--- src/rtl/onn_pkg.sv ---
// ============================================================================
// Module   : onn_pkg
// Brief    : Shared constants and types for the oscillatory neuron fabric.
// Revision : 1.0 - initial release
// ============================================================================
`default_nettype none

package onn_pkg;

    localparam int PHASE_W = 4;
    localparam int PERIOD  = 16;

    typedef logic [PHASE_W-1:0] phase_t;

    localparam phase_t PHASE_MAX = phase_t'(PERIOD - 1);

    typedef enum logic [1:0] {
        STOP = 2'd0,
        RUN  = 2'd1,
        HOLD = 2'd2
    } osc_state_t;

endpackage : onn_pkg

`default_nettype wire

--- src/rtl/neuron_osc_if.sv ---
// ============================================================================
// Module   : neuron_osc_if
// Brief    : Valid/ready phase-adjust request channel into a neuron oscillator.
// Revision : 1.0 - initial release
// ============================================================================
`default_nettype none

interface neuron_osc_if;
    import onn_pkg::*;

    logic   adj_valid;
    logic   adj_dir;
    phase_t adj_amt;
    logic   adj_ready;

    modport master (
        output adj_valid,
        output adj_dir,
        output adj_amt,
        input  adj_ready
    );

    modport slave (
        input  adj_valid,
        input  adj_dir,
        input  adj_amt,
        output adj_ready
    );

endinterface : neuron_osc_if

`default_nettype wire

--- src/rtl/neuron_osc.sv ---
// ============================================================================
// Module   : neuron_osc
// Brief    : Mod-16 phase oscillator with spike output, phase load and
//            wrap-time advance/retard adjustment.
// Revision : 1.0 - initial release
// ============================================================================
`default_nettype none

module neuron_osc
    import onn_pkg::*;
(
    input  logic         clk,
    input  logic         rst_n,
    input  logic         en,
    input  logic         phase_load,
    input  phase_t       phase_in,
    neuron_osc_if.slave  adj,
    output logic         spike,
    output phase_t       phase,
    output logic         holding
);

    osc_state_t state_q,   state_d;
    osc_state_t resume_q,  resume_d;
    phase_t     cnt_q,     cnt_d;
    phase_t     hold_q,    hold_d;
    logic       pend_q,    pend_d;
    logic       pdir_q,    pdir_d;
    phase_t     pamt_q,    pamt_d;
    logic       spike_q,   spike_d;
    logic       holding_q, holding_d;

    logic       w_xfer;
    osc_state_t w_act;

    assign w_xfer = adj.adj_valid && !pend_q;

    // A stopped oscillator remembers whether it was counting or holding.
    assign w_act  = (state_q == STOP) ? resume_q : state_q;

    always_comb begin
        state_d   = state_q;
        resume_d  = resume_q;
        cnt_d     = cnt_q;
        hold_d    = hold_q;
        pend_d    = pend_q;
        pdir_d    = pdir_q;
        pamt_d    = pamt_q;
        spike_d   = 1'b0;

        if (phase_load) begin
            cnt_d    = phase_in;
            hold_d   = '0;
            pend_d   = 1'b0;
            resume_d = RUN;
            state_d  = en ? RUN : STOP;
        end else begin
            if (!en) begin
                if (state_q != STOP) begin
                    resume_d = state_q;
                end
                state_d = STOP;
            end else begin
                state_d = w_act;
                case (w_act)
                    HOLD: begin
                        if (hold_q == phase_t'(1)) begin
                            hold_d  = '0;
                            state_d = RUN;
                        end else begin
                            hold_d  = hold_q - phase_t'(1);
                        end
                    end
                    default: begin
                        if (cnt_q != PHASE_MAX) begin
                            cnt_d = cnt_q + phase_t'(1);
                        end else begin
                            spike_d = 1'b1;
                            pend_d  = 1'b0;
                            cnt_d   = '0;
                            if (pend_q && (pamt_q != '0)) begin
                                if (pdir_q) begin
                                    cnt_d   = pamt_q;
                                end else begin
                                    hold_d  = pamt_q;
                                    state_d = HOLD;
                                end
                            end
                        end
                    end
                endcase
            end

            // Captured after the wrap logic so a same-cycle transfer waits for the next wrap.
            if (w_xfer) begin
                pend_d = 1'b1;
                pdir_d = adj.adj_dir;
                pamt_d = adj.adj_amt;
            end
        end

        holding_d = (state_d == HOLD);
    end

    always_ff @(posedge clk or negedge rst_n) begin
        if (!rst_n) begin
            state_q   <= STOP;
            resume_q  <= RUN;
            cnt_q     <= '0;
            hold_q    <= '0;
            pend_q    <= 1'b0;
            pdir_q    <= 1'b0;
            pamt_q    <= '0;
            spike_q   <= 1'b0;
            holding_q <= 1'b0;
        end else begin
            state_q   <= state_d;
            resume_q  <= resume_d;
            cnt_q     <= cnt_d;
            hold_q    <= hold_d;
            pend_q    <= pend_d;
            pdir_q    <= pdir_d;
            pamt_q    <= pamt_d;
            spike_q   <= spike_d;
            holding_q <= holding_d;
        end
    end

    assign spike         = spike_q;
    assign phase         = cnt_q;
    assign holding       = holding_q;
    assign adj.adj_ready = !pend_q;

endmodule : neuron_osc

`default_nettype wire
--- src/flat_wrapper.sv ---
// flat-port wrapper written by rule: the top's interface ports become plain ports
module neuron_osc_flat import onn_pkg::*;
  (clk, rst_n, en, phase_load, phase_in, spike, phase, holding, adj_adj_valid, adj_adj_dir, adj_adj_amt, adj_adj_ready);
  neuron_osc_if adj_i ();
  input  logic clk;
  input  logic rst_n;
  input  logic en;
  input  logic phase_load;
  input  phase_t phase_in;
  output logic spike;
  output phase_t phase;
  output logic holding;
  input wire logic [$bits(adj_i.adj_valid)-1:0] adj_adj_valid;
  input wire logic [$bits(adj_i.adj_dir)-1:0] adj_adj_dir;
  input wire logic [$bits(adj_i.adj_amt)-1:0] adj_adj_amt;
  output wire logic [$bits(adj_i.adj_ready)-1:0] adj_adj_ready;
  assign adj_i.adj_valid = adj_adj_valid;
  assign adj_i.adj_dir = adj_adj_dir;
  assign adj_i.adj_amt = adj_adj_amt;
  assign adj_adj_ready = adj_i.adj_ready;
  neuron_osc u_core (.clk(clk), .rst_n(rst_n), .en(en), .phase_load(phase_load), .phase_in(phase_in), .adj(adj_i), .spike(spike), .phase(phase), .holding(holding));
endmodule
--- config.mk ---
export PLATFORM = ihp-sg13g2
export DESIGN_NAME = neuron_osc_flat
export DESIGN_NICKNAME = d
export VERILOG_FILES = /design/src/rtl/onn_pkg.sv /design/src/rtl/neuron_osc_if.sv /design/src/rtl/neuron_osc.sv /design/src/flat_wrapper.sv
export SDC_FILE = /design/constraint.sdc
export NUM_CORES = 1
export LEC_CHECK = 0
export ABC_AREA = 1
export BUFFER_PORTS_ARGS = -buffer_cell sg13g2_buf_2
export CAP_MARGIN = 20
export CELL_PAD_IN_SITES_DETAIL_PLACEMENT = 0
export CELL_PAD_IN_SITES_GLOBAL_PLACEMENT = 2
export CORE_ASPECT_RATIO = 1.4
export CORE_MARGIN = 20
export CORE_UTILIZATION = 31
export DETAILED_ROUTE_END_ITERATION = 12
export PLACE_DENSITY_LB_ADDON = 0.12
export RECOVER_POWER = 50
export SLEW_MARGIN = 30
export SYNTH_ARGS = -nofsm -noshare
export SYNTH_HDL_FRONTEND = slang
export SYNTH_SLANG_ARGS = --single-unit
--- constraint.sdc ---
create_clock -name clk -period 0.9 [get_ports clk]
set_input_delay 0.135 -clock clk [delete_from_list [all_inputs] [get_ports clk]]
set_output_delay 0.135 -clock clk [all_outputs]
set_load 0.02 [all_outputs]
==> results of run 1 <==
cell usage in the layout, fill, tap and decap left out, drive strengths merged:
cell / Yosys / final
nand4: 1 / 1
a22oi: 1 / 1
and2: 1 / 1
nand3b: 1 / 1
nand2b: 4 / 4
xnor2: 3 / 3
buf: 2 / 63
nor2b: 1 / 1
nor2: 16 / 16
dfrbpq: 20 / 20
inv: 18 / 18
nor4: 1 / 1
o21ai: 4 / 4
mux2: 4 / 4
a21oi: 14 / 14
nand2: 40 / 40
nand3: 12 / 12
synth_stat cells:
cell type,number,area share
nand4_1,1,0.0054
nand2b_1,4,0.018
buf_1,2,0.0073
xnor2_1,3,0.022
and2_1,1,0.0045
nor2_1,15,0.054
nor2_2,1,0.0054
inv_1,18,0.049
nand2_2,3,0.016
nor4_1,1,0.0054
nor2b_1,1,0.0045
mux2_1,4,0.036
nand3b_1,1,0.0063
nand3_1,12,0.054
a21oi_1,14,0.063
nand2_1,37,0.13
a22oi_1,1,0.0054
dfrbpq_1,20,0.49
o21ai_1,4,0.018
worst min-delay path by stage:
| stage | startpoint | endpoint | slack (ns) | cells past startpoint |
|---|---|---|---|---|
| 6_report | adj_adj_dir | u_core.pdir_q | 0.12 | 3 |
| 5_1_grt | adj_adj_dir | u_core.pdir_q | 0.11 | 3 |
| 4_1_cts | adj_adj_dir | u_core.pdir_q | 0.11 | 3 |
| 3_5_place_dp | u_core.resume_q[1] | u_core.resume_q[1] | 0.28 | 2 |
| 3_3_place_gp | u_core.resume_q[1] | u_core.resume_q[1] | 0.28 | 2 |
| 2_1_floorplan | rst_n | u_core.hold_q[0] | 0.23 | 0 |
cell type report:
| cell class | count | share of cell area |
|---|---|---|
| clock buffers | 8 | 0.0363 |
| inverters | 18 | 0.0384 |
| multi-input cells | 103 | 0.370 |
| flip-flops and latches | 20 | 0.380 |
| repair buffers | 55 | 0.176 |
sequential cells by signal, indices dropped and copies added (netlist names), 2 cells and up:
name and cells:
u_core.hold_q 4, u_core.pamt_q 4, u_core.phase 4, u_core.resume_q 2
u_core.state_q 2
worst max-delay path, stage by stage, from the launching register on:
cell	delay, ns
dfrbpq_2	0.20
inv_1	0.03
nand2_1	0.04
nand2_2	0.07
buf_1	0.09
a21oi_1	0.09
nand2_2	0.10
buf_1	0.09
nand3_1	0.04
nand2_1	0.05
kinds of logic (layout without fill, tap and decap cells):
group / count (synthesis) / count (layout) / synth area share
xor+xnor: 3 / 3 / 0.0218
compound gates: 19 / 19 / 0.0870
flops: 20 / 20 / 0.490
simple gates: 77 / 77 / 0.309
buf+inv: 20 / 81 / 0.0562
mux: 4 / 4 / 0.0363
per-layer routing:
layer	vias up	global-route usage	part of all wire
Metal2	440	0.116	0.62
Metal1	599	-	-
Metal4	0	0	0.012
Metal5	-	0	0
Metal3	13	0.0601	0.37
timing repair:
action                                  in CTS  in global routing
pin swaps                                    4                  6
setup buffers                                2                  4
hold buffers                                 0                  0
endpoints found under the setup margin       9                 11
gates cloned                                 0                  0
resized for setup                            4                 16
stage by stage:
| stage | setup TNS [ns] | hold slack [ns] |
|---|---|---|
| 2_1_floorplan | -0.243 | 0.232 |
| 3_3_place_gp | -0.301 | 0.284 |
| 3_5_place_dp | -0.344 | 0.283 |
| 4_1_cts | -0.128 | 0.112 |
| 5_1_grt | -0.977 | 0.110 |
| 6_report | -0.139 | 0.119 |
power groups by stage:
stage	Sequential (mW)	Combinational, mW	Clock (mW)
floorplan	1.42	0.198	0
global placement	1.40	0.382	0
detailed placement	1.40	0.384	0
CTS	1.38	0.389	0.469
global route	1.39	0.454	0.504
finish	1.39	0.404	0.452
==> qor.yml, run 1 <==
clk_latency_ns: 0.19
hold_path_class: "in2reg"
fp.dieH_um: 135
coreArea_um2: 6140
worst_setup_path_start_kind: "flop"
r2r-start: "u_core.state_q[0]"
grt-ovfl-total: 0
crit_path_end: "u_core.hold_q[1]"
outcome: "finished, violations left"
post-route-min-period_ns: 0.932
netlist-cell-type-count: 19
reg2reg_slack_ns: -0.03
netlist_instances: 143
critPathKind: "reg2reg"
drv_cap: 0
fin_worst_skew_ns: 0.00331
ys_ff_latch: 20
placedCellCount: 190
post-dp-hpwl_um: 3290
nFillCells: 418
seq_area_frac_synth: 0.490
regArea_um2: 987
antenna_found_initial: 0
setup_ws_ns: -0.0319
p_leak_nw: 227
ant_nets: 0
dp_worst_setup_slack_ns: -0.0819
h-tree-depth: 2
path_clk_slew_ns: 0.04
area_delta_synth_final_pct: 29.9
violations: "setup timing"
grt_pass1_vias: 1080
grt_pass1_wl_um: 6430
wl_metal4_um: 48
netlist_area_um2: 2000
drt-total-wl_um: 4170
path_max_fanout: 5
placed_cell_area_um2: 2400
dr_wl_metal3_um: 1540
avgSynthCellArea_um2: 14.0
pin_count: 21
vias_per_cell: 5.16
tightest_slew_ns: 0.239
total_power_mw: 2.24
cts_tree: "done"
finalSetupViolCount: 6
multi_input_area_um2: 962
cts_buffers: 5
track_usage: 0.0425
grt_max_degree: 9
p_seq_frac: 0.618
crit_start: "u_core.state_q[0]"
powerDensity_nw_per_um2: 863
drt-wirelength-per-cell_um: 20.4
vias: 1052
drc: 0
cts-root-buf: "buf_4"
drt-pass1-iter-count: 4
cp-end-kind: "flop"
ir_drop_mv: 4.99
taps: 0
internal_power_mw: 1.77
nets: 217
arrival_ns: 1.00
reg2regPathDepth: 9
initial_core_util: 0.326
final_cells: 204
drv_fanout: 0
cts_buffer_depth: 2
drt-metal2-wl_um: 2580
p_clk_frac: 0.202
drt_iter0_drc: 44
cts_sinks: 20
final_cell_area_um2: 2600
post-route-period-util: 1.04
row_count: 24
slew_viol_final: 0
max_freq_ghz: 1.07
critPathRequiredTime_ns: 0.97
die-area_um2: 14600
syn_nets: 157
synth_warnings: 1
io_buffers: 20
drive_above_1_share: 0.275
netSwitchingPower_mw: 0.477
post-route-util: 0.423
r2r_end: "u_core.hold_q[1]"
gp_congestion: 0.493
swShare: 0.213
hold_viol_final: 0
relSlewSlack: 0.905
rsz0062_at_grt: "yes"
antenna_cells: 0
die_w_um: 108
pwr-share-comb: 0.180
(Power assumes the default switching activity.)
==> inputs of run 2 (changes only) <==
--- a/config.mk
+++ b/config.mk
@@ -13,8 +13,9 @@
 export CORE_ASPECT_RATIO = 1.4
 export CORE_MARGIN = 20
 export CORE_UTILIZATION = 31
+export CTS_BUF_LIST = sg13g2_buf_16
 export DETAILED_ROUTE_END_ITERATION = 12
-export PLACE_DENSITY_LB_ADDON = 0.12
+export PLACE_DENSITY_LB_ADDON = 0.08
 export RECOVER_POWER = 50
 export SLEW_MARGIN = 30
 export SYNTH_ARGS = -nofsm -noshare
==> qor.yml, run 2 (synthesis results as in run 1) <==
outcome: "finished, violations left"
violations: "setup timing"
max_freq_ghz: 1.05
hold_path_class: "in2reg"
drt_iter0_drc: 37
rsz0062_at_grt: "yes"
tightest_slew_ns: 0.251
antenna_cells: 0
setup_ws_ns: -0.0504
p_clk_frac: 0.384
arrival_ns: 0.97
die-area_um2: 14600
placedCellCount: 188
cp-end-kind: "flop"
cts_buffers: 5
crit_family: "simple AND/OR/NAND/NOR gates"
row_count: 24
path_clk_slew_ns: 0.02
post-dp-hpwl_um: 3330
critPathKind: "reg2reg"
cts-root-buf: "buf_16"
dp_worst_setup_slack_ns: -0.108
ant_nets: 0
placed_cell_area_um2: 2380
grt_max_degree: 9
track_usage: 0.0443
post-route-min-period_ns: 0.950
drv_fanout: 0
initial_core_util: 0.326
swShare: 0.191
layout_commonest_cell: "nand2_1"
drc: 0
cts_sinks: 20
grt_pass1_wl_um: 6830
cp_cell_sequence: "nand3_1 -> nor2_2 -> nand3_1 -> nand2_2 -> buf_2 -> nand3_1 -> nand2_1"
grt-ovfl-total: 0
grt_pass1_vias: 1142
drv_cap: 0
h-tree-depth: 2
cts_buffer_depth: 2
netSwitchingPower_mw: 0.552
drt-pass1-iter-count: 4
slew_viol_final: 0
fin_worst_skew_ns: 0.00213
critPathRequiredTime_ns: 0.92
nFillCells: 400
clk_latency_ns: 0.13
powerDensity_nw_per_um2: 1070
gp_congestion: 0.488
ir_drop_mv: 6.54
path_max_fanout: 4
relSlewSlack: 0.900
coreArea_um2: 6140
worst_setup_path_start_kind: "flop"
cts_tree: "done"
vias_per_cell: 5.12
final_cell_area_um2: 2690
drt-total-wl_um: 4070
fp.dieH_um: 135
cp_num_buf_inv: 1
pwr-share-comb: 0.135
drive_above_1_share: 0.203
drt-wirelength-per-cell_um: 20.2
area_delta_synth_final_pct: 34.4
vias: 1034
hold_viol_final: 0
io_buffers: 20
p_leak_nw: 227
post-route-period-util: 1.06
p_seq_frac: 0.481
crit_slowest_cell: "dfrbpq_2"
nets: 215
pin_count: 21
final_cells: 202
crit_top_cell: "nand3_1"
taps: 0
finalSetupViolCount: 7
max_stage_delay_ns: 0.18
antenna_found_initial: 0
internal_power_mw: 2.34
layout_common_cells: "34 x nand2_1, 31 x buf_1, 22 x buf_2"
die_w_um: 108
-- run 2: changes by cell type in the layout (fill, tap and decap cells not counted), moves of 3 or more --
cell and change:
inv_1 +4, nor2_1 +3, buf_4 -6, buf_2 -6, nor2_2 -3, buf_16 +5
-- run 2: layout make-up --
cell class,count,area (um2),area share
clock buffer,5,227,0.0843
clock inverter,3,16.3,0.00607
inverter,18,98.0,0.0364
multi-input combinational,103,938,0.349
sequential,20,985,0.366
timing repair buffer,53,425,0.158
-- run 2: stage by stage --
stage | setup TNS [ns] | total power, mW | hold WS [ns] | utilization
2_1_floorplan | -0.243 | 1.62 | 0.232 | -
3_3_place_gp | -0.481 | 1.78 | 0.282 | 0.387
3_5_place_dp | -0.567 | 1.78 | 0.284 | 0.387
4_1_cts | -0.289 | 2.92 | 0.172 | 0.437
5_1_grt | -1.14 | 3.01 | 0.181 | 0.438
6_report | -0.216 | 2.89 | 0.179 | 0.438
-- run 2: layer usage --
metal | global-route usage | wire [um]
Metal5 | 0 | 0
Metal4 | 0 | 66
Metal3 | 0.0637 | 1540
Metal2 | 0.120 | 2460
-- run 2: what timing repair did --
item                                    CTS  global route
cloned                                    0             0
endpoints found under the setup margin   10            13
pin swaps                                 5             5
hold buffers                              0             0
setup buffers                             6             3
gates resized for setup                   5             2
-- run 2: power by group through the flow --
stage                     Sequential (mW)  Combinational (mW)  Clock, mW
after floorplan                      1.42               0.198          0
after global placement               1.40               0.382          0
after detailed placement             1.40               0.385          0
after CTS                            1.39               0.397       1.13
after global routing                 1.40               0.446       1.17
final                                1.39               0.391       1.11
-- run 2: tightest hold or removal path: cells and delay by family --
| kind | cells | cell delay [ns] |
|---|---|---|
| buf+inv | 1 | 0.05 |
| simple gates | 1 | 0.03 |
| compound gates | 1 | 0.03 |
-- run 2: final timing paths --
kind / from / to / slack, ns / depth (start not counted)
max: u_core.phase[0] / u_core.hold_q[3] / -0.05 / 7
min: adj_adj_dir / u_core.pdir_q / 0.18 / 3
max reg2reg: u_core.phase[0] / u_core.hold_q[3] / -0.05 / 7
min reg2reg: u_core.resume_q[1] / u_core.resume_q[1] / 0.28 / 2
max in group asynchronous: rst_n / u_core.pamt_q[0] / 0.31 / 2
min in group asynchronous: rst_n / u_core.phase[1] / 0.26 / 1
==> inputs of run 3 (changes only) <==
--- a/config.mk
+++ b/config.mk
@@ -5,14 +5,13 @@
 export SDC_FILE = /design/constraint.sdc
 export NUM_CORES = 1
 export LEC_CHECK = 0
-export ABC_AREA = 1
 export BUFFER_PORTS_ARGS = -buffer_cell sg13g2_buf_2
 export CAP_MARGIN = 20
 export CELL_PAD_IN_SITES_DETAIL_PLACEMENT = 0
 export CELL_PAD_IN_SITES_GLOBAL_PLACEMENT = 2
 export CORE_ASPECT_RATIO = 1.4
-export CORE_MARGIN = 20
-export CORE_UTILIZATION = 31
+export CORE_MARGIN = 17
+export CORE_UTILIZATION = 33
 export CTS_BUF_LIST = sg13g2_buf_16
 export DETAILED_ROUTE_END_ITERATION = 12
 export PLACE_DENSITY_LB_ADDON = 0.08
==> qor.yml, run 3 <==
post-dp-hpwl_um: 3190
cts_sinks: 20
nFillCells: 348
initial_core_util: 0.342
crit_start: "u_core.phase[0]"
hold_buffers: 0
crit_path_end: "u_core.hold_q[3]"
coreArea_um2: 5510
reg2reg_slack_ns: -0.10
io_buffers: 20
synth_most_common_cell: "dfrbpq_1"
wl_metal4_um: 102
p_clk_frac: 0.407
drv_fanout: 0
nets: 189
vias_per_cell: 5.61
swShare: 0.178
cp-end-kind: "flop"
dr_wl_metal3_um: 1580
regArea_um2: 992
netlist_instances: 108
layout_commonest_cell: "buf_1"
post-route-period-util: 1.12
rsz0062_at_grt: "yes"
synth_warnings: 1
die-area_um2: 12100
grt-ovfl-total: 0
seq_area_frac_synth: 0.521
netlist_area_um2: 1880
total_power_mw: 2.75
area_delta_synth_final_pct: 41.7
path_max_fanout: 3
arrival_ns: 1.01
cp_num_buf_inv: 3
drc: 0
drt-pass1-iter-count: 4
layout_common_cells: "36 x buf_1, 27 x buf_2, 13 x dfrbpq_1"
r2r_end: "u_core.hold_q[3]"
internal_power_mw: 2.26
setup_ws_ns: -0.104
p_seq_frac: 0.488
hold_viol_final: 0
track_usage: 0.0513
max_stage_delay_ns: 0.18
drt-total-wl_um: 4190
whs_ns: 0.178
fp.dieH_um: 123
cp_cell_sequence: "nand4_1 -> buf_1 -> buf_2 -> nor4_2 -> buf_2 -> a22oi_1 -> o21ai_1"
grt_max_degree: 9
syn_nets: 122
h-tree-depth: 2
violations: "setup timing"
critPathRequiredTime_ns: 0.90
max_freq_ghz: 0.996
slew_viol_final: 0
synth_top_area_share: 0.521
multi_input_area_um2: 884
synth_top_cell_by_area: "dfrbpq_1"
pwr-share-comb: 0.106
critPathKind: "reg2reg"
vias: 987
netSwitchingPower_mw: 0.490
outcome: "finished, violations left"
powerDensity_nw_per_um2: 1030
drt-metal2-wl_um: 2510
cts-root-buf: "buf_16"
yosys-top-cells-count: "20 x dfrbpq_1, 10 x o21ai_1, 9 x nor2_1"
drt_iter0_drc: 64
synthFlopType: "dfrbpq_1"
ys_ff_latch: 20
crit_slowest_cell: "dfrbpq_2"
die_w_um: 97.8
cts_buffers: 5
p_leak_nw: 190
hold_path_class: "in2reg"
worst_setup_path_start_kind: "flop"
post-route-min-period_ns: 1.00
synth.top_cells.by_area: "dfrbpq_1 52%, mux2_1 7.7%, o21ai_1 4.8%, nand4_1 3.5%, nor2_1 3.5%"
cp.depth: 7
crit_top_cell: "buf_2"
ir_drop_mv: 9.73
crit_family: "buffers and inverters"
antenna_found_initial: 0
cts_tree: "done"
grt_pass1_vias: 1053
ant_nets: 0
clk_latency_ns: 0.13
gp_congestion: 0.473
cts_buffer_depth: 2
tightest_slew_ns: 0.209
row_count: 23
r2r-start: "u_core.phase[0]"
drt-wirelength-per-cell_um: 23.8
finalSetupViolCount: 12
reg2regPathDepth: 7
grt_pass1_wl_um: 6510
path_clk_slew_ns: 0.02
taps: 0
netlist-cell-type-count: 24
setup_tns_ns: -0.569
pin_count: 21
relSlewSlack: 0.917
final_cell_area_um2: 2670
post-route-util: 0.484
antenna_cells: 0
avgSynthCellArea_um2: 17.4
fin_worst_skew_ns: 0.00166
drv_cap: 0
drive_above_1_share: 0.290
placed_cell_area_um2: 2320
run 3: how the worst min path moves through the flow:
stage	end	depth (start not counted)	start
floorplan	u_core.hold_q[0]	0	rst_n
global placement	u_core.phase[3]	3	phase_in[3]
detailed placement	u_core.phase[0]	3	phase_in[0]
CTS	u_core.phase[3]	3	phase_in[3]
global route	u_core.phase[0]	3	phase_in[0]
finish	u_core.phase[0]	3	phase_in[0]
run 3: final cells by class:
| class | count | share of cell area |
|---|---|---|
| inverters | 7 | 0.0150 |
| flip-flops and latches | 20 | 0.372 |
| clock inverters | 3 | 0.00613 |
| multi-input cells | 78 | 0.332 |
| clock buffers | 5 | 0.0851 |
| repair buffers | 63 | 0.190 |
run 3: per-stage QoR:
| stage | setup WS [ns] | cells |
|---|---|---|
| 2_1_floorplan | -0.215 | 108 |
| 3_3_place_gp | -0.180 | 162 |
| 3_5_place_dp | -0.164 | 162 |
| 4_1_cts | -0.0841 | 175 |
| 5_1_grt | -0.174 | 176 |
| 6_report | -0.104 | 176 |
run 3: power by group through the flow:
stage / logic [mW] / clock network [mW] / registers [mW]
after floorplan: 0.113 / 0 / 1.37
after global placement: 0.288 / 0 / 1.34
after detailed placement: 0.288 / 0 / 1.34
after CTS: 0.294 / 1.14 / 1.34
after global routing: 0.329 / 1.17 / 1.35
final: 0.290 / 1.12 / 1.34
run 3: cells by family (layout without fill, tap and decap cells):
logic type | count (synthesis) | after routing | synth area share
DFF | 20 | 20 | 0.521
and+or+nand+nor | 45 | 45 | 0.228
muxes | 9 | 9 | 0.0878
buffers and inverters | 10 | 78 | 0.0357
AOI/OAI and AO/OA | 24 | 24 | 0.128
run 3: repair_timing:
item                                    in CTS  in global routing
setup buffers                                5                  2
gates resized for setup                      7                  8
endpoints found under the setup margin      11                 18
pin swaps                                   11                  6
run 3: routing by layer:
metal / vias up / part of all wire / global-route usage
Metal3: 10 / 0.38 / 0.0741
Metal1: 542 / - / -
Metal2: 435 / 0.60 / 0.138
Metal4: 0 / 0.024 / 0
Metal5: - / 0 / 0
run 3: worst min-delay path, cell delays in order:
cell,delay [ns]
buf_2,0.06
nand2_1,0.04
o21ai_1,0.05
